### src/rtl/serial_pkg.sv
// Shared types and constants for the serial lane arbiter and the packer it feeds.
package serial_pkg;

   localparam int unsigned SER_MAXLEN     = 64;
   localparam int unsigned SER_FIFO_DEPTH = 32;
   localparam int unsigned SER_LEN_W      = 7;
   localparam int unsigned SER_IDLE_W     = 5;
   localparam int unsigned SER_CRED_W     = 6;
   localparam int unsigned SER_TIMEOUT    = 16;

   typedef enum logic [1:0] {
      IDLE  = 2'd0,
      GRANT = 2'd1,
      DRAIN = 2'd2,
      PAD   = 2'd3
   } arb_state_t;

   // One bit on the packer's serial input bus
   typedef struct packed {
      logic push;
      logic last;
      logic data;
   } ser_bit_t;

endpackage

### src/rtl/rr_arbiter.sv
// Combinational round-robin pick: lowest requesting index at or above ptr, else lowest overall.
module rr_arbiter #(
   parameter int unsigned N     = 4,
   parameter int unsigned IDX_W = 2
) (
   input  logic [N-1:0]     req,
   input  logic [IDX_W-1:0] ptr,
   output logic             win_valid_c,
   output logic [N-1:0]     win_onehot_c,
   output logic [IDX_W-1:0] win_idx_c
);

   logic             hi_v;
   logic [IDX_W-1:0] hi_idx;
   logic [IDX_W-1:0] lo_idx;

   // Scan downward so the last hit is the lowest index in each class
   always_comb begin
      hi_v   = 1'b0;
      hi_idx = '0;
      lo_idx = '0;
      for (int i = int'(N) - 1; i >= 0; i--) begin
         if (req[i]) begin
            lo_idx = IDX_W'(i);
            if (i >= int'(ptr)) begin
               hi_v   = 1'b1;
               hi_idx = IDX_W'(i);
            end
         end
      end
   end

   assign win_valid_c  = |req;
   assign win_idx_c    = hi_v ? hi_idx : lo_idx;
   assign win_onehot_c = win_valid_c ? (N'(1) << win_idx_c) : '0;

endmodule

### src/rtl/serial_lane_arbiter.sv
// Frame-granular round-robin arbiter feeding one serial packer, with credit tracking
// and forced closing of over-long or stalled frames.
module serial_lane_arbiter
   import serial_pkg::*;
#(
   parameter int unsigned N_LANES = 4,
   parameter int unsigned DEPTH   = SER_FIFO_DEPTH,
   parameter int unsigned MAXLEN  = SER_MAXLEN,
   parameter int unsigned TIMEOUT = SER_TIMEOUT
) (
   input  logic                  clk,
   input  logic                  rst,
   input  logic [N_LANES-1:0]    req,
   output logic [N_LANES-1:0]    gnt,
   input  logic [N_LANES-1:0]    lane_push,
   input  logic [N_LANES-1:0]    lane_last,
   input  logic [N_LANES-1:0]    lane_data,
   output logic                  ser_pushin,
   output logic                  ser_lastin,
   output logic                  ser_datain,
   input  logic                  pullout,
   input  logic                  stopout,
   output logic [SER_CRED_W-1:0] credits,
   output logic                  err_trunc,
   output logic                  err_timeout,
   output logic                  err_stray
);

   localparam int unsigned IDX_W = (N_LANES > 1) ? $clog2(N_LANES) : 1;

   arb_state_t            state_q, state_d;
   logic [N_LANES-1:0]    gnt_q, gnt_d;
   logic [IDX_W-1:0]      idx_q, idx_d;
   logic [IDX_W-1:0]      rr_ptr_q, rr_ptr_d;
   logic [SER_LEN_W-1:0]  len_q, len_d;
   logic [SER_IDLE_W-1:0] idle_q, idle_d;
   logic [SER_CRED_W-1:0] cred_q, cred_d;
   ser_bit_t              ser_q, ser_d;
   logic                  err_trunc_q, err_trunc_d;
   logic                  err_timeout_q, err_timeout_d;
   logic                  err_stray_q, err_stray_d;

   logic                  win_valid_c;
   logic [N_LANES-1:0]    win_onehot_c;
   logic [IDX_W-1:0]      win_idx_c;
   logic                  cr_inc_c;
   logic                  cr_dec_c;

   rr_arbiter #(
      .N     (N_LANES),
      .IDX_W (IDX_W)
   ) u_rr (
      .req          (req),
      .ptr          (rr_ptr_q),
      .win_valid_c  (win_valid_c),
      .win_onehot_c (win_onehot_c),
      .win_idx_c    (win_idx_c)
   );

   // Credit moves on the edge that puts a closing bit onto the packer
   assign cr_inc_c = ser_d.push & ser_d.last;
   assign cr_dec_c = pullout & ~stopout & (cred_q != '0);

   always_comb begin
      state_d       = state_q;
      gnt_d         = gnt_q;
      idx_d         = idx_q;
      rr_ptr_d      = rr_ptr_q;
      len_d         = len_q;
      idle_d        = idle_q;
      ser_d         = '0;
      err_trunc_d   = 1'b0;
      err_timeout_d = 1'b0;
      err_stray_d   = |(lane_push & ~gnt_q);
      cred_d        = cred_q;

      case (state_q)
         IDLE: begin
            if (win_valid_c && (cred_q < SER_CRED_W'(DEPTH))) begin
               state_d  = GRANT;
               gnt_d    = win_onehot_c;
               idx_d    = win_idx_c;
               rr_ptr_d = (win_idx_c == IDX_W'(N_LANES - 1)) ? '0 : win_idx_c + IDX_W'(1);
               len_d    = '0;
               idle_d   = '0;
            end
         end
         GRANT: begin
            if (lane_push[idx_q]) begin
               ser_d.push = 1'b1;
               ser_d.data = lane_data[idx_q];
               len_d      = len_q + SER_LEN_W'(1);
               idle_d     = '0;
               if (lane_last[idx_q]) begin
                  ser_d.last = 1'b1;
                  state_d    = IDLE;
                  gnt_d      = '0;
               end else if (len_q + SER_LEN_W'(1) == SER_LEN_W'(MAXLEN)) begin
                  ser_d.last  = 1'b1;
                  err_trunc_d = 1'b1;
                  state_d     = DRAIN;
               end
            end else begin
               idle_d = idle_q + SER_IDLE_W'(1);
               // Pad bit is registered on the same edge the state enters PAD
               if (idle_q + SER_IDLE_W'(1) == SER_IDLE_W'(TIMEOUT)) begin
                  ser_d         = '{push: 1'b1, last: 1'b1, data: 1'b0};
                  err_timeout_d = 1'b1;
                  state_d       = PAD;
               end
            end
         end
         DRAIN: begin
            if (lane_push[idx_q] && lane_last[idx_q]) begin
               state_d = IDLE;
               gnt_d   = '0;
            end
         end
         PAD: begin
            state_d = IDLE;
            gnt_d   = '0;
         end
         default: state_d = IDLE;
      endcase

      if (cr_inc_c && !cr_dec_c && (cred_q != SER_CRED_W'(DEPTH))) begin
         cred_d = cred_q + SER_CRED_W'(1);
      end else if (!cr_inc_c && cr_dec_c) begin
         cred_d = cred_q - SER_CRED_W'(1);
      end
   end

   always_ff @(posedge clk or negedge rst) begin
      if (!rst) begin
         state_q       <= IDLE;
         gnt_q         <= '0;
         idx_q         <= '0;
         rr_ptr_q      <= '0;
         len_q         <= '0;
         idle_q        <= '0;
         cred_q        <= '0;
         ser_q         <= '0;
         err_trunc_q   <= 1'b0;
         err_timeout_q <= 1'b0;
         err_stray_q   <= 1'b0;
      end else begin
         state_q       <= state_d;
         gnt_q         <= gnt_d;
         idx_q         <= idx_d;
         rr_ptr_q      <= rr_ptr_d;
         len_q         <= len_d;
         idle_q        <= idle_d;
         cred_q        <= cred_d;
         ser_q         <= ser_d;
         err_trunc_q   <= err_trunc_d;
         err_timeout_q <= err_timeout_d;
         err_stray_q   <= err_stray_d;
      end
   end

   assign gnt         = gnt_q;
   assign ser_pushin  = ser_q.push;
   assign ser_lastin  = ser_q.last;
   assign ser_datain  = ser_q.data;
   assign credits     = cred_q;
   assign err_trunc   = err_trunc_q;
   assign err_timeout = err_timeout_q;
   assign err_stray   = err_stray_q;

endmodule

### config.mk
export PLATFORM = ihp-sg13g2
export DESIGN_NAME = serial_lane_arbiter
export DESIGN_NICKNAME = d
export VERILOG_FILES = /design/src/rtl/serial_pkg.sv /design/src/rtl/rr_arbiter.sv /design/src/rtl/serial_lane_arbiter.sv
export SDC_FILE = /design/constraint.sdc
export NUM_CORES = 1
export LEC_CHECK = 0
export BUFFER_PORTS_ARGS = -buffer_cell sg13g2_buf_4
export CAP_MARGIN = 20
export CORE_ASPECT_RATIO = 0.9
export CORE_MARGIN = 20
export CORE_UTILIZATION = 33
export DETAILED_ROUTE_END_ITERATION = 10
export HOLD_SLACK_MARGIN = 0.1
export MAX_ROUTING_LAYER = Metal4
export SLEW_MARGIN = 20
export SYNTH_ARGS = -nofsm -noshare
export SYNTH_HDL_FRONTEND = slang
export SYNTH_SLANG_ARGS = --single-unit
export TNS_END_PERCENT = 10
### constraint.sdc
create_clock -name clk -period 1.3 [get_ports clk]
set_input_delay 0.13 -clock clk [delete_from_list [all_inputs] [get_ports clk]]
set_output_delay 0.13 -clock clk [all_outputs]
set_load 0.02 [all_outputs]
### ihp-sg13g2_excerpts/config.mk
# From ihp-sg13g2/config.mk (excerpt)
# A value set with ?= is a default, which the design's own settings replace.
export DONT_USE_CELLS += \
sg13g2_lgcp_1 \
sg13g2_sighold \
sg13g2_slgcp_1 \
sg13g2_dfrbp_2
export IO_PLACER_V ?= Metal2
export IO_PLACER_H ?= Metal3
export MIN_ROUTING_LAYER    ?= Metal2
export MAX_ROUTING_LAYER    ?= Metal5
### ihp-sg13g2_excerpts/tech.lef
# From ihp-sg13g2/lef/sg13g2_tech.lef (excerpt)
LAYER Metal1
  TYPE ROUTING ;
  DIRECTION HORIZONTAL ;
  PITCH 0.42 ;
  WIDTH 0.16 ;
END Metal1
LAYER Metal2
  TYPE ROUTING ;
  DIRECTION VERTICAL ;
  PITCH 0.48 ;
  WIDTH 0.20 ;
END Metal2
LAYER Metal3
  TYPE ROUTING ;
  DIRECTION HORIZONTAL ;
  PITCH 0.42 ;
  WIDTH 0.20 ;
END Metal3
LAYER Metal4
  TYPE ROUTING ;
  DIRECTION VERTICAL ;
  PITCH 0.48 ;
  WIDTH 0.20 ;
END Metal4
LAYER Metal5
  TYPE ROUTING ;
  DIRECTION HORIZONTAL ;
  PITCH 0.42 ;
  WIDTH 0.20 ;
END Metal5
# From ihp-sg13g2/lef/sg13g2_stdcell.lef (excerpt)
SITE CoreSite
  CLASS CORE ;
  SIZE 0.48 BY 3.78 ;
END CoreSite
### ihp-sg13g2_excerpts/setRC.tcl
# From ihp-sg13g2/setRC.tcl (excerpt)
# Resistance in kohm and capacitance in pF, per um of wire. Final timing uses extracted values instead.
set_layer_rc -layer Metal2 -resistance 2.53519E-03 -capacitance 1.69121E-04
set_layer_rc -layer Metal3 -resistance 1.54329E-03 -capacitance 1.82832E-04
set_layer_rc -layer Metal4 -resistance 6.31424E-04 -capacitance 1.66454E-04
set_layer_rc -layer Metal5 -resistance 6.84051E-04 -capacitance 8.57431E-05
set_wire_rc -signal -resistance 2.07259E-03 -capacitance 1.73072E-04
set_wire_rc -clock -resistance 2.48603E-03 -capacitance 1.44812E-04
### ihp-sg13g2_excerpts/cells.lib
/* Excerpt of the cell library that the flow read, with its values unchanged. It holds, for a
   selection of cell families, the type with the most instances after synthesis (run 1). It also
   covers part of the worst setup path after synthesis (run 1). Delay tables are given for some arcs
   of that path. Where several tables fit an arc's edges, the slowest sets its delay; tables that
   set no delay on this path are left out. Other cells, attributes and tables are omitted. */
/* ihp-sg13g2/lib/sg13g2_stdcell_typ_1p20V_25C.lib */
library (sg13g2_stdcell_typ_1p20V_25C) {
  delay_model : table_lookup;
  capacitive_load_unit (1,pf);
  leakage_power_unit : "1pW";
  time_unit : "1ns";
  voltage_unit : "1V";
  nom_temperature : 25;
  nom_voltage : 1.2;
  operating_conditions (sg13g2_stdcell_typ_1p20V_25C) {
    process : 1;
    temperature : 25;
    voltage : 1.2;
  }
  lu_table_template (TIMING_DELAY_7x7ds1) {
    variable_1 : input_net_transition;
    variable_2 : total_output_net_capacitance;
  }
  cell (sg13g2_a21oi_1) {
    area : 9.072;
    cell_leakage_power : 114.477;
    pin (Y) {
      direction : "output";
      function : "!((A1*A2)+B1)";
      max_capacitance : 0.3;
    }
    pin (A1) {
      direction : "input";
      capacitance : 0.00301392;
    }
    pin (A2) {
      direction : "input";
      capacitance : 0.00304949;
    }
    pin (B1) {
      direction : "input";
      capacitance : 0.00287829;
    }
  }
  cell (sg13g2_dfrbpq_1) {
    area : 48.9888;
    cell_leakage_power : 510.516;
    pin (Q) {
      direction : "output";
      function : "IQ";
      max_capacitance : 0.3;
      timing () {
        related_pin : "CLK";
        timing_sense : non_unate;
        timing_type : rising_edge;
        cell_rise (TIMING_DELAY_7x7ds1) {
          index_1 ("0.0186, 0.0966, 0.174, 0.3294, 0.6408, 1.263, 2.5074");
          index_2 ("0.001, 0.0234, 0.039, 0.0648, 0.108, 0.18, 0.3");
          values ( \
            "0.156312, 0.221556, 0.264872, 0.336742, 0.456284, 0.655461, 0.98727", \
            "0.193883, 0.259702, 0.303134, 0.374646, 0.494267, 0.693571, 1.02603", \
            "0.219552, 0.28525, 0.328671, 0.400172, 0.519756, 0.718981, 1.05283", \
            "0.258003, 0.323679, 0.367198, 0.438686, 0.558207, 0.75734, 1.0894", \
            "0.313349, 0.378983, 0.422406, 0.494019, 0.613563, 0.812697, 1.14462", \
            "0.389671, 0.455303, 0.498808, 0.570266, 0.689911, 0.889149, 1.22102", \
            "0.492522, 0.55849, 0.601935, 0.673454, 0.793027, 0.992345, 1.32417" \
          );
        }
      }
    }
    pin (CLK) {
      direction : "input";
      capacitance : 0.00276968;
    }
    pin (D) {
      direction : "input";
      capacitance : 0.00141962;
    }
    pin (RESET_B) {
      direction : "input";
      capacitance : 0.00508666;
    }
    ff (IQ,IQN) {
      clear : "RESET_B'";
      clocked_on : "CLK";
      next_state : "D";
    }
  }
  cell (sg13g2_o21ai_1) {
    area : 9.072;
    cell_leakage_power : 126.64;
    pin (Y) {
      direction : "output";
      function : "!((A1+A2)*B1)";
      max_capacitance : 0.3;
    }
    pin (A1) {
      direction : "input";
      capacitance : 0.00337155;
    }
    pin (A2) {
      direction : "input";
      capacitance : 0.0033406;
    }
    pin (B1) {
      direction : "input";
      capacitance : 0.00320963;
    }
  }
  cell (sg13g2_xnor2_1) {
    area : 14.5152;
    pin (Y) {
      direction : "output";
      function : "!(A^B)";
      max_capacitance : 0.3;
      timing () {
        related_pin : "B";
        timing_sense : positive_unate;
        timing_type : combinational;
        when : "A";
        cell_fall (TIMING_DELAY_7x7ds1) {
          index_1 ("0.0186, 0.0966, 0.174, 0.3294, 0.6408, 1.263, 2.5074");
          index_2 ("0.001, 0.0234, 0.039, 0.0648, 0.108, 0.18, 0.3");
          values ( \
            "0.0719399, 0.16319, 0.226812, 0.332832, 0.510714, 0.807499, 1.30246", \
            "0.103958, 0.197621, 0.261463, 0.36738, 0.544958, 0.841922, 1.3369", \
            "0.124748, 0.219568, 0.283388, 0.389361, 0.566959, 0.863857, 1.35867", \
            "0.154555, 0.252014, 0.315671, 0.421833, 0.598694, 0.895938, 1.39053", \
            "0.19492, 0.296388, 0.360298, 0.466335, 0.643191, 0.939194, 1.43381", \
            "0.244924, 0.354675, 0.419307, 0.524735, 0.701758, 0.997893, 1.49123", \
            "0.304219, 0.432399, 0.497355, 0.60497, 0.782212, 1.07803, 1.5721" \
          );
        }
      }
    }
    pin (A) {
      direction : "input";
      capacitance : 0.00562179;
    }
    pin (B) {
      direction : "input";
      capacitance : 0.00508831;
    }
  }
}
-- Yosys cells after proc, flatten, opt, wreduce, memory -nomap -nowiden
Index checks and enable logic that the tools add are counted.
- flip-flop bits (word level): 34
- output and inout port bits: 16
- word-level logic and storage cells: 118
- add/sub/neg operators: 5
- order comparisons: 5
- eq/ne operators: 13
- shift operators: 1
- mux-type cells: 57
- bitwise logic cells: 6
- reductions and logical operators: 18
- operators by type and width (cell ; number):
    $mux W2 ; 18
    $mux W4 ; 5
    $mux W1 ; 18
    $pmux W4 S4 ; 1
    $mux W7 ; 2
    $pmux W7 S2 ; 1
    $mux W6 ; 2
    $mux W5 ; 2
    $pmux W5 S2 ; 1
    $mux W3 ; 3
    $ne A2 B2 Y1 const B ; 4
    $pmux W2 S4 ; 1
    $reduce_and A4 Y1 ; 2
    $reduce_or A4 Y1 ; 2
    $add A7 B1 Y7 const B ; 1
    $eq A7 B7 Y1 const B ; 1
    $add A6 B1 Y6 const B ; 1
    $bmux W1 S2 ; 3
    $eq A2 B2 Y1 const B ; 3
    $lt A6 B6 Y1 const B ; 1
    $ne A6 B6 Y1 const B ; 1
    $reduce_bool A6 Y1 ; 1
    $sub A6 B1 Y6 const B ; 1
    $add A5 B1 Y5 const B ; 1
    19 further kinds ; 29

-- Longest topological paths before layout
Gate-level depths: netlist (run 1).
- word-level depth: 12
- depth in mapped cells: 7

-- Cells and area by module
Synthesis (run 1) repeated with hierarchy kept, for this count alone.
- cells, all modules: 218
- area total of the unflattened synthesis: 3516.2 um2
- modules (own cells, without submodules) (module ; times used ; cells each ; area each (um2)):
    serial_lane_arbiter ; 1 ; 184 ; 3195.1
    rr_arbiter ; 1 ; 34 ; 321.1

-- Worst setup path after synthesis (run 1)
No wires, ideal clock.
- kind: register to register
- start point: register idx_q[0]
- end point: register cred_q[1], in the netlist credits[1]
- arrival time: 1197 ps
- required time: 1173 ps
- path slack: -24 ps
- cell stages (with the launch flop): 7
- period minus slack after synthesis: 1324 ps
- cell sequence: dfrbpq_1 > mux4_1 > inv_1 > nand3_1 > a221oi_1 > a22oi_1 > xnor2_1
- cells in the longest elaborated chain, start to end: 9
- elaborated cells between the ends (all ways): 14
- ends and longest elaborated chain (what ; line ; text):
    start: declaration ; serial_lane_arbiter.sv:33 ; logic [IDX_W-1:0] idx_q, idx_d;
    start signal: assignment ; serial_lane_arbiter.sv:149 ; idx_q <= idx_d;
    $bmux W1 S2 ; serial_lane_arbiter.sv:94 ; if (lane_last[idx_q]) begin
    $mux W1 (implied by the code) ; serial_lane_arbiter.sv:94 ;
    $mux W1 ; serial_lane_arbiter.sv:94 ;
    $mux W3 * ; serial_lane_arbiter.sv:89 ; if (lane_push[idx_q]) begin
    $mux W3 * ; serial_lane_arbiter.sv:77 ; case (state_q)
    $and A1 B1 Y1 * ; serial_lane_arbiter.sv:61 ; assign cr_inc_c = ser_d.push & ser_d.last;
    $logic_and A1 B1 Y1 / $logic_not A1 Y1 (equally long branches) ; serial_lane_arbiter.sv:126, serial_lane_arbiter.sv:128 ;
    $logic_and A1 B1 Y1 (on tied branches) ; serial_lane_arbiter.sv:126, serial_lane_arbiter.sv:128 ;
    $mux W6 / $reduce_bool A2 Y1 (equally long branches) ; n/a ;
    end signal: assignment ; serial_lane_arbiter.sv:153 ; cred_q <= cred_d;
    end: declaration ; serial_lane_arbiter.sv:37 ; logic [SER_CRED_W-1:0] cred_q, cred_d;
Every way passes the cells marked *; elsewhere a longest branch is shown, timed or not. The select of a mux whose other input is x is not followed.
A chain may end at the register's enable or synchronous reset.

-- The excerpt's cells in the synthesized netlist (run 1)
- cells by type (cell ; number ; area (um2)):
    dfrbpq_1 ; 34 ; 1665.6
    o21ai_1 ; 19 ; 172.4
    a21oi_1 ; 18 ; 163.3
    xnor2_1 ; 6 ; 87.1
    types not in the excerpt (25) ; 117 ; 1206.4
    all cells ; 194 ; 3294.8

-- Cell delays on the worst setup path before layout (run 1)
No wires, ideal clock.
- kind: register to register
- launch clock arrival: 0.0000 ns
- arc by arc (cell ; arc ; edges ; input slew (ns) ; load (pF) ; arc delay (ns) ; arrival at the output (ns)):
    dfrbpq_1 ; CLK to Q ; rise to rise ; 0.0000 ; 0.0318 ; 0.2357 ; 0.2357
    mux4_1 ; S0 to X ; rise to fall ; 0.1367 ; 0.0117 ; 0.2860 ; 0.5217
    inv_1 ; A to Y ; fall to rise ; 0.0657 ; 0.0061 ; 0.0500 ; 0.5717
    nand3_1 ; B to Y ; rise to fall ; 0.0418 ; 0.0083 ; 0.1058 ; 0.6776
    a221oi_1 ; A2 to Y ; fall to rise ; 0.0998 ; 0.0155 ; 0.2800 ; 0.9576
    a22oi_1 ; A2 to Y ; rise to fall ; 0.2605 ; 0.0051 ; 0.1387 ; 1.0962
    xnor2_1 ; B to Y ; fall to fall ; 0.0851 ; 0.0014 ; 0.1010 ; 1.1972
- arrival time: 1.1972 ns
- required time: 1.1731 ns
- path slack: -0.0242 ns

==> summary.md, run 1 <==
| Metric | Value |
|---|---|
| Status | `complete, but fails checks` |
| Failing checks | `negative setup slack` |
| Initial DRC Count | `47` |
| Slowest cell delay on critical path | `260 ps` |
| Most frequent cells in the layout | `44 x buf_4, 33 x dfrbpq_1, 28 x buf_1` |
| Tapcells | `0` |
| Max_cap viols | `0` |
| CTS HTree Levels | `3` |
| Clk_skew | `2.70 ps` |
| Clock Sinks | `34` |
| Max stage delay cell, worst path | `mux4_1` |
| Skew-Pair Late Insertion Delay | `220 ps` |
| Routed Wire Length | `6.30 mm` |
| WP data arrival | `1410 ps` |
| CTS tree | `done` |
| Routed wl Metal4 | `43 um` |
| Post-synth top area cell | `dfrbpq_1` |
| CTS root buf | `buf_4` |
| Pwr Total | `4.07 mW` |
| Area delta synth->final | `27.4%` |
| #FFs+latches synth | `34` |
| Fin. max-slew vios | `0` |
| Wl on Metal2 | `3.53 mm` |
| Reg2Reg Capture Point | `credits[4]$_DFFE_PN0P_` |
| Effective utilization at floorplan | `0.346` |
| Commonest non-fill, non-tap cell in the layout | `buf_4` |
| Switching part of the total power | `0.292` |
| TritonCTS buffer count | `9` |
| Share of cells above drive strength 1 | `0.201` |
| Final Cycle Share | `1.01` |
| Die H | `135 um` |
| Clock buffer depth | `2` |
| Yosys cell types | `29` |
| # DRC | `0` |
| Post-DP HPWL | `4.90 mm` |
| Min Tclk post-route | `1310 ps` |
| Final Non-Filler Cells | `274` |
| I/O pin cnt | `36` |
| Clock share of power | `0.126` |
| First-pass GRT wire length | `10.1 mm` |
| Sequential fraction of the synthesis area | `0.506` |
| Yosys synthesis warning count | `1` |
| Share of the synthesized area in the top cell type | `0.506` |
| Layout fillers | `599` |
| Critical Path Start Type | `flop` |
| Cell depth of the worst flop-to-flop path | `8` |
| Seq pwr share | `0.499` |
| Initial antenna violation count | `0` |
| Final hold violations | `0` |
| Via density per instance | `5.76` |
| Largest net degree at the start of global routing | `9` |
| Setup violators final | `3` |
| Via count | `1579` |
| Placed cells | `253` |
| Worst setup endpoint | `credits[4]$_DFFE_PN0P_` |
| Nets@finish | `290` |
| Chip Width | `145 um` |
| Power Density | `970 nW/um^2` |
| Worst R2R Start | `idx_q[0]$_DFFE_PN0P_` |
| Reg clk slew, reported paths | `40 ps` |
| Top layer reached by signal wires | `Metal4` |
| Gpl congestion | `0.631` |
| Avg WL per Cell | `23.0 um` |
| Drt first pass iters | `4` |
| Crit-path max FO | `5` |
| Synthesized area | `3290 sq um` |
| PortBufs | `35` |
| Overflow after GRT | `0` |
| Slew HR | `0.866` |
| R2r setup slk | `-8 ps` |
| Place WS | `-115 ps` |
| Hold/Removal Path Class | `in -> async` |
| Synth top area cells | `dfrbpq_1 51%, o21ai_1 5.2%, a21oi_1 5.0%` |
| Final WS setup | `-8.23 ps` |
| Cell-internal power | `2.88 mW` |
| DRT antenna net count | `0` |
| WL Metal3 | `2.73 mm` |
| N_diodes | `0` |
| Vias in the first global route | `1650` |
| P_sw | `1.19 mW` |
| Syn Nets | `214` |
| VDD IR max | `5.69 mV` |
| Launch point of the worst path | `idx_q[0]$_DFFE_PN0P_` |
| Comb pwr share | `0.375` |
| Worst path cell trace | `mux4_1, buf_1, nand2_2, o21ai_1, a221oi_1, buf_2, a22oi_1, xnor2_1` |
| F_max | `764 MHz` |
| Num rows | `24` |
| Core area | `9540 sq um` |
| Dominant synthesized flop cell | `dfrbpq_1` |
| CP endpoint kind | `flop` |
| Die ar. | `19600 sq um` |
| Unrepaired setup endpoints after global routing | `yes` |
| Max-fanout violation count | `0` |
| CTS hold repair buffers | `0` |
| Setup TNS | `-13.2 ps` |
| GRT Util Overall | `0.0646` |
| Critical Path RT | `1410 ps` |
| Post-Route Utilization | `0.440` |
| Slew @ Worst Pin | `336 ps` |
| Avg Cell Area, Syn | `17.0 sq um` |
| Kind of critical path | `reg -> reg` |
| Pleak | `352 nW` |
| Mapped Cells | `194` |
-- worst max-delay path, delay by kind of cell, from the launching register on --
| kind | cells | cell delay (ps) |
|---|---|---|
| DFF | 1 | 200 |
| and+or+nand+nor | 1 | 40 |
| muxes | 1 | 260 |
| buffers and inverters | 2 | 230 |
| AOI/OAI and AO/OA | 3 | 340 |
| xor gates and xnor gates | 1 | 110 |
-- stage by stage --
| stage | hold WS, ps | instance area [sq um] |
|---|---|---|
| after floorplan | 227 | 3300 |
| after global placement | 292 | 3980 |
| after detailed placement | 287 | 3980 |
| after CTS | 114 | 4160 |
| after global routing | 104 | 4200 |
| final | 114 | 4200 |
-- sequential cells by signal, indices dropped and copies added (netlist names) --
signal       flops
len_q            7
credits          6
idle_q           5
gnt              4
idx_q            2
rr_ptr_q         2
state_q          2
err_stray        1
err_timeout      1
err_trunc        1
ser_datain       1
ser_lastin       1
ser_pushin       1
-- final cells by class --
| cell class | instances | area (sq um) | area share |
|---|---|---|---|
| sequential | 34 | 1670 | 0.397 |
| clock inverter | 6 | 32.7 | 0.00778 |
| multi-input combinational | 145 | 1540 | 0.366 |
| clock buffer | 9 | 131 | 0.0311 |
| inverter | 10 | 56.2 | 0.0134 |
| timing repair buffer | 70 | 775 | 0.185 |
-- metal layers --
layer,global-route usage,vias to the layer above
Metal1,-,878
Metal2,0.120,686
Metal3,0.0718,15
Metal4,0,0
Metal5,-,-
-- cells in the mapped netlist (2+ instances only) --
| cell | count |
|---|---|
| nor3_1 | 10 |
| a221oi_1 | 3 |
| nor2_1 | 14 |
| nand2_1 | 12 |
| nor2b_1 | 8 |
| o21ai_1 | 19 |
| or2_1 | 3 |
| a21oi_1 | 18 |
| nand4_1 | 3 |
| mux2_1 | 6 |
| a22oi_1 | 4 |
| a21o_1 | 2 |
| nor4_1 | 2 |
| and2_1 | 5 |
| and3_1 | 3 |
| buf_1 | 4 |
| dfrbpq_1 | 34 |
| mux4_1 | 3 |
| inv_1 | 10 |
| nand3b_1 | 4 |
| xnor2_1 | 6 |
| nand3_1 | 7 |
| nand2b_1 | 8 |
-- what timing repair did --
item,in CTS,in global routing
hold endpoints to repair,0,0
setup endpoints to repair,6,14
pin swaps,1,3
gates resized for setup,1,2
setup buffers,1,5
-- power groups by stage --
stage / combinational (mW) / sequential [mW] / clock (mW)
finish: 1.53 / 2.03 / 0.512
global route: 1.68 / 2.06 / 0.565
CTS: 1.48 / 2.05 / 0.528
detailed placement: 1.47 / 2.06 / 0
global placement: 1.45 / 2.06 / 0
floorplan: 0.824 / 2.12 / 0
-- cells by family (layout without fill, tap and decap cells) --
| group | count (synthesis) | after routing | share of synthesized area |
|---|---|---|---|
| compound gates | 46 | 46 | 0.136 |
| simple gates | 84 | 84 | 0.236 |
| buf+inv | 15 | 95 | 0.0281 |
| xor+xnor | 6 | 6 | 0.0264 |
| mux | 9 | 9 | 0.0677 |
| flops | 34 | 34 | 0.506 |
-- how the worst min path moves through the flow --
stage | to | slack, ps | cells past startpoint
after floorplan | credits[0]$_DFFE_PN0P_ | 230 | 0
after global placement | len_q[6]$_DFFE_PN0P_ | 290 | 1
after detailed placement | len_q[6]$_DFFE_PN0P_ | 290 | 1
after CTS | credits[4]$_DFFE_PN0P_ | 110 | 1
after global routing | credits[5]$_DFFE_PN0P_ | 100 | 1
final | credits[5]$_DFFE_PN0P_ | 110 | 1
No activity file was read; power rests on OpenSTA's default activity.
==> inputs of run 2 (changes only) <==
--- a/config.mk
+++ b/config.mk
@@ -9,11 +9,11 @@
 export CAP_MARGIN = 20
 export CORE_ASPECT_RATIO = 0.9
 export CORE_MARGIN = 20
-export CORE_UTILIZATION = 33
+export CORE_UTILIZATION = 35
 export DETAILED_ROUTE_END_ITERATION = 10
 export HOLD_SLACK_MARGIN = 0.1
 export MAX_ROUTING_LAYER = Metal4
-export SLEW_MARGIN = 20
+export SLEW_MARGIN = 5
 export SYNTH_ARGS = -nofsm -noshare
 export SYNTH_HDL_FRONTEND = slang
 export SYNTH_SLANG_ARGS = --single-unit
==> run 2 against run 1 <==
- the run now ends clean
- global-route usage rose by 0.13 points
- first-iteration DRC count increased by 81%
- non-clock buffer count rose by 2
- critical path type unchanged
- highest routed layer unchanged
- power decreased by 0.64%
- clock skew grew 3.8 ps
- hold slack improved by 13 ps
- critical endpoint is now credits[2]$_DFFE_PN0P_
- combinational power about the same
- wire length is 4.1% lower
==> summary.md, run 2 (synthesis results as in run 1) <==
| Metric | Value |
|---|---|
| N_diodes | `0` |
| First-pass GRT wire length | `9.89 mm` |
| Power Density | `959 nW/um^2` |
| Routed Wire Length | `6.04 mm` |
| Crit-path max FO | `5` |
| CTS HTree Levels | `3` |
| Vias in the first global route | `1686` |
| Clock buffer depth | `2` |
| Share of cells above drive strength 1 | `0.196` |
| Overflow after GRT | `0` |
| Core area | `8850 sq um` |
| Final hold violations | `0` |
| Commonest non-fill, non-tap cell in the layout | `buf_4` |
| Avg WL per Cell | `21.9 um` |
| Max_cap viols | `0` |
| CTS tree | `done` |
| Reg clk slew, reported paths | `40 ps` |
| Cell Area, Placed | `4030 sq um` |
| Cell area after layout | `4220 sq um` |
| Setup violators final | `0` |
| WP data arrival | `1380 ps` |
| I/O pin cnt | `36` |
| Die H | `132 um` |
| PortBufs | `35` |
| Max reg flops | `7` |
| Via density per instance | `5.76` |
| Skew-Pair Late Insertion Delay | `230 ps` |
| Clk_skew | `6.52 ps` |
| Drt first pass iters | `4` |
| Top layer reached by signal wires | `Metal4` |
| Critical Path RT | `1410 ps` |
| Slew HR | `0.915` |
| Unrepaired setup endpoints after global routing | `yes` |
| Routed wl Metal4 | `88 um` |
| # DRC | `0` |
| WL Metal3 | `2.61 mm` |
| Initial antenna violation count | `0` |
| CTS root buf | `buf_4` |
| GRT Util Overall | `0.0660` |
| Wl on Metal2 | `3.35 mm` |
| Fin. max-slew vios | `0` |
| Initial DRC Count | `85` |
| CP endpoint kind | `flop` |
| Num rows | `23` |
| Kind of critical path | `reg -> reg` |
| Tapcells | `0` |
| Most frequent cells in the layout | `44 x buf_4, 33 x dfrbpq_1, 30 x buf_1` |
| Final WS setup | `27.3 ps` |
| Critical Path Start Type | `flop` |
| Slew @ Worst Pin | `213 ps` |
| Effective utilization at floorplan | `0.372` |
| Place WS | `-68.7 ps` |
| F_max | `786 MHz` |
| Gpl congestion | `0.613` |
| Area delta synth->final | `28.1%` |
| R2r setup slk | `30 ps` |
| VDD IR max | `7.50 mV` |
| Max-fanout violation count | `0` |
| Status | `finished, final reports clean` |
| Min Tclk post-route | `1270 ps` |
| Pleak | `312 nW` |
| Chip Width | `142 um` |
| TritonCTS buffer count | `9` |
| Die ar. | `18800 sq um` |
| Largest net degree at the start of global routing | `9` |
| Post-DP HPWL | `4.80 mm` |
| Final Cycle Share | `0.979` |
| Hold/Removal Path Class | `in -> reg` |
| DRT antenna net count | `0` |
| Nets@finish | `292` |
| Clock Sinks | `34` |
| Via count | `1590` |
| Largest Register | `len_q` |
run 2: per-layer routing:
layer	up-vias	GRT usage
Metal3	22	0.0777
Metal1	884	-
Metal2	684	0.117
Metal4	0	0
Metal5	-	-
run 2: power by group:
| group | internal (mW) | switching, mW | total, mW |
|---|---|---|---|
| clock network | 0.267 | 0.253 | 0.520 |
| logic | 0.750 | 0.750 | 1.50 |
| registers | 1.85 | 0.176 | 2.03 |
run 2: final timing paths:
| kind | to | startpoint | cells after the start |
|---|---|---|---|
| max in group asynchronous | credits[4]$_DFFE_PN0P_ | rst | 4 |
| setup / recovery | credits[2]$_DFFE_PN0P_ | idx_q[0]$_DFFE_PN0P_ | 7 |
| min in group asynchronous | len_q[0]$_DFFE_PN0P_ | rst | 2 |
| setup reg to reg | credits[2]$_DFFE_PN0P_ | idx_q[0]$_DFFE_PN0P_ | 7 |
| hold / removal | err_stray$_DFF_PN0_ | lane_push[2] | 3 |
| hold reg to reg | len_q[6]$_DFFE_PN0P_ | len_q[6]$_DFFE_PN0P_ | 1 |
run 2: per-stage QoR:
| step | utilization | hold WS [ps] | cells | power, mW | TNS, ps |
|---|---|---|---|---|---|
| 6_report | 0.477 | 127 | 276 | 4.05 | 0 |
| 5_1_grt | 0.477 | 110 | 276 | 4.29 | -529 |
| 4_1_cts | 0.475 | 105 | 275 | 4.07 | 0 |
| 3_5_place_dp | 0.455 | 300 | 259 | 3.54 | -229 |
| 3_3_place_gp | 0.455 | 291 | 259 | 3.52 | -94.5 |
| 2_1_floorplan | - | 227 | 194 | 2.95 | 0 |
run 2: worst max-delay path: stages, from the launching register on:
cell      delay [ps]
dfrbpq_2         210
mux4_1           240
buf_2            110
nand3_1          120
a221oi_1         170
buf_2            140
a22oi_1           90
xnor2_1          100
run 2: repair_timing:
action,4_1_cts,5_1_grt
cloned,0,0
hold endpoints to repair,0,4
resized for setup,1,1
pin swaps,1,2
hold buffers,0,1
endpoints found under the setup margin,6,15
setup buffers,1,0
run 2: layout make-up:
cell class / instances / area [sq um]
timing repair buffer: 72 / 797
sequential: 34 / 1670
multi-input combinational: 145 / 1540
fill: 525 / 4630
clock buffer: 9 / 131
inverter: 10 / 56.2
clock inverter: 6 / 32.7
==> inputs of run 3 (changes only) <==
==> constraint.sdc (replaced) <==
create_clock -name clk -period 1.25 [get_ports clk]
set_input_delay 0.125 -clock clk [delete_from_list [all_inputs] [get_ports clk]]
set_output_delay 0.125 -clock clk [all_outputs]
set_load 0.02 [all_outputs]
==> run 3 against run 2 <==
- the run now ends with negative setup slack unresolved
- critical path depth unchanged
- via count up 3.2%
- cell count increased by 4.0%
- sequential power increased by 4%
- setup slack got worse by 40 ps
- sequential share of layout area decreased by 1.1 points
- maximum frequency rose by 0.80%
- register-to-register slack got worse by 40 ps
- clock skew down 2.6 ps
- wire length up 7.5%
- design area grew 2.9%
- critical endpoint unchanged
==> summary.md, run 3 (synthesis results as in run 1) <==
| Metric | Value |
|---|---|
| Final WS setup | `-12.6 ps` |
| Switching part of the total power | `0.292` |
| Most frequent cells in the layout | `45 x buf_4, 36 x buf_1, 33 x dfrbpq_1` |
| GRT Util Overall | `0.0705` |
| Num rows | `23` |
| Worst path cell trace | `mux4_1, nand2_2, o21ai_1, a221oi_1, buf_2, a22oi_1, xnor2_1` |
| Nets@finish | `303` |
| Cell-internal power | `3.05 mW` |
| Clock Sinks | `34` |
| Seq pwr share | `0.488` |
| Initial antenna violation count | `0` |
| Kind of critical path | `reg -> reg` |
| Worst R2R Start | `idx_q[0]$_DFFE_PN0P_` |
| CP Buf/Inv Count | `1` |
| Tapcells | `0` |
| Kind of cell adding the most delay to the critical path | `compound AO/OA/AOI/OAI gates` |
| Skew-Pair Late Insertion Delay | `220 ps` |
| Effective utilization at floorplan | `0.372` |
| Clock buffer depth | `2` |
| R2r setup slk | `-10 ps` |
| Vias in the first global route | `1709` |
| Drt first pass iters | `4` |
| Clock share of power | `0.125` |
| Min Tclk post-route | `1260 ps` |
| Pwr Total | `4.31 mW` |
| Area delta synth->final | `31.8%` |
| Share of cells above drive strength 1 | `0.220` |
| P_sw | `1.26 mW` |
| Routed Wire Length | `6.50 mm` |
| Largest net degree at the start of global routing | `9` |
| Max reg flops | `7` |
| Overflow after GRT | `0` |
| Max stage delay cell, worst path | `mux4_1` |
| Max-fanout violation count | `0` |
| Final hold violations | `0` |
| Gpl congestion | `0.610` |
| VDD IR max | `5.37 mV` |
| Cell area after layout | `4340 sq um` |
| Launch point of the worst path | `idx_q[0]$_DFFE_PN0P_` |
| PortBufs | `35` |
| Worst setup endpoint | `credits[2]$_DFFE_PN0P_` |
| DRT antenna net count | `0` |
| WP data arrival | `1370 ps` |
| Comb pwr share | `0.386` |
| Die ar. | `18800 sq um` |
| Reg2Reg Capture Point | `credits[2]$_DFFE_PN0P_` |
| Core area | `8850 sq um` |
| F_max | `792 MHz` |
| I/O pin cnt | `36` |
| Post-DP HPWL | `5.13 mm` |
| First-pass GRT wire length | `10.6 mm` |
| Status | `complete, but fails checks` |
| Cell depth of the worst flop-to-flop path | `7` |
| Failing checks | `negative setup slack` |
| Post-Route Utilization | `0.491` |
| Largest Register | `len_q` |
| Unrepaired setup endpoints after global routing | `yes` |
| TritonCTS buffer count | `9` |
| Place WS | `-26.0 ps` |
| Via count | `1641` |
| Via density per instance | `5.72` |
| Slowest cell delay on critical path | `280 ps` |
| # DRC | `0` |
| Die H | `132 um` |
| Slew HR | `0.854` |
| Reg clk slew, reported paths | `40 ps` |
| Cell Area, Placed | `4120 sq um` |
| Initial DRC Count | `68` |
| CTS tree | `done` |
| Critical Path RT | `1360 ps` |
| Avg WL per Cell | `22.6 um` |
| Power Density | `993 nW/um^2` |
| Setup violators final | `3` |
| Chip Width | `142 um` |
| Critical path depth | `7` |
| Commonest non-fill, non-tap cell in the layout | `buf_4` |
| Final Cycle Share | `1.01` |
| CTS root buf | `buf_4` |
| CTS HTree Levels | `3` |
| N_diodes | `0` |
| Crit-path max FO | `5` |
| Fin. max-slew vios | `0` |
| Clk_skew | `3.97 ps` |
| Hold/Removal Path Class | `in -> reg` |
| Max_cap viols | `0` |
| Slew @ Worst Pin | `366 ps` |
| CP endpoint kind | `flop` |
| Critical Path Start Type | `flop` |
| Pleak | `302 nW` |
run 3: cell types whose count changed in the layout (fill, tap and decap cells not counted):
cell	delta
a21oi_1	-1
a21oi_2	+1
buf_1	+6
buf_2	+3
buf_4	+1
buf_8	+1
inv_1	-1
inv_2	+1
nor2_1	-2
nor2_2	+2
run 3: per-layer routing:
metal   wire, um  track usage  share of wire  up-vias
Metal5         0            -              0        -
Metal4       131            0          0.020        0
Metal3      2750       0.0764           0.42       27
Metal2      3620        0.134           0.56      708
Metal1         -            -              -      906
run 3: final cells by class:
type | count | area, sq um
Clock buffer | 9 | 131
Inverter | 10 | 58.1
Fill cell | 544 | 4500
Timing Repair Buffer | 83 | 905
Sequential cell | 34 | 1670
Multi-Input combinational cell | 145 | 1550
Clock inverter | 6 | 32.7
run 3: worst min path at each step:
stage,to,cells after the start,startpoint,slack [ps]
after floorplan,credits[0]$_DFFE_PN0P_,0,rst,220
after global placement,len_q[6]$_DFFE_PN0P_,1,len_q[6]$_DFFE_PN0P_,290
after detailed placement,len_q[6]$_DFFE_PN0P_,1,len_q[6]$_DFFE_PN0P_,290
after CTS,err_stray$_DFF_PN0_,3,lane_push[2],120
after global routing,err_stray$_DFF_PN0_,3,lane_push[2],120
final,err_stray$_DFF_PN0_,3,lane_push[2],120
run 3: tightest hold or removal path, delay by kind of cell:
family                 cells  cell delay, ps
buffers and inverters      1              60
and+or+nand+nor            2             100
run 3: power groups by stage:
stage | sequential [mW] | clock (mW) | combinational, mW
2_1_floorplan | 2.21 | 0 | 0.860
3_3_place_gp | 2.12 | 0 | 1.61
3_5_place_dp | 2.12 | 0 | 1.65
4_1_cts | 2.11 | 0.558 | 1.66
5_1_grt | 2.14 | 0.596 | 1.84
6_report | 2.11 | 0.541 | 1.67
run 3: what timing repair did:
item                                   CTS  global route
pin swaps                                1             7
endpoints found under the hold margin    5             0
hold buffers                             1             0
setup endpoints to repair                7            19
gates resized for setup                  2             5
setup buffers                            0             3
run 3: per-stage QoR:
| stage | TNS [ps] | cells | hold slack [ps] |
|---|---|---|---|
| 2_1_floorplan | -12.1 | 194 | 222 |
| 3_3_place_gp | 0 | 268 | 291 |
| 3_5_place_dp | -77.0 | 268 | 289 |
| 4_1_cts | -63.5 | 284 | 116 |
| 5_1_grt | -908 | 287 | 119 |
| 6_report | -30.7 | 287 | 118 |
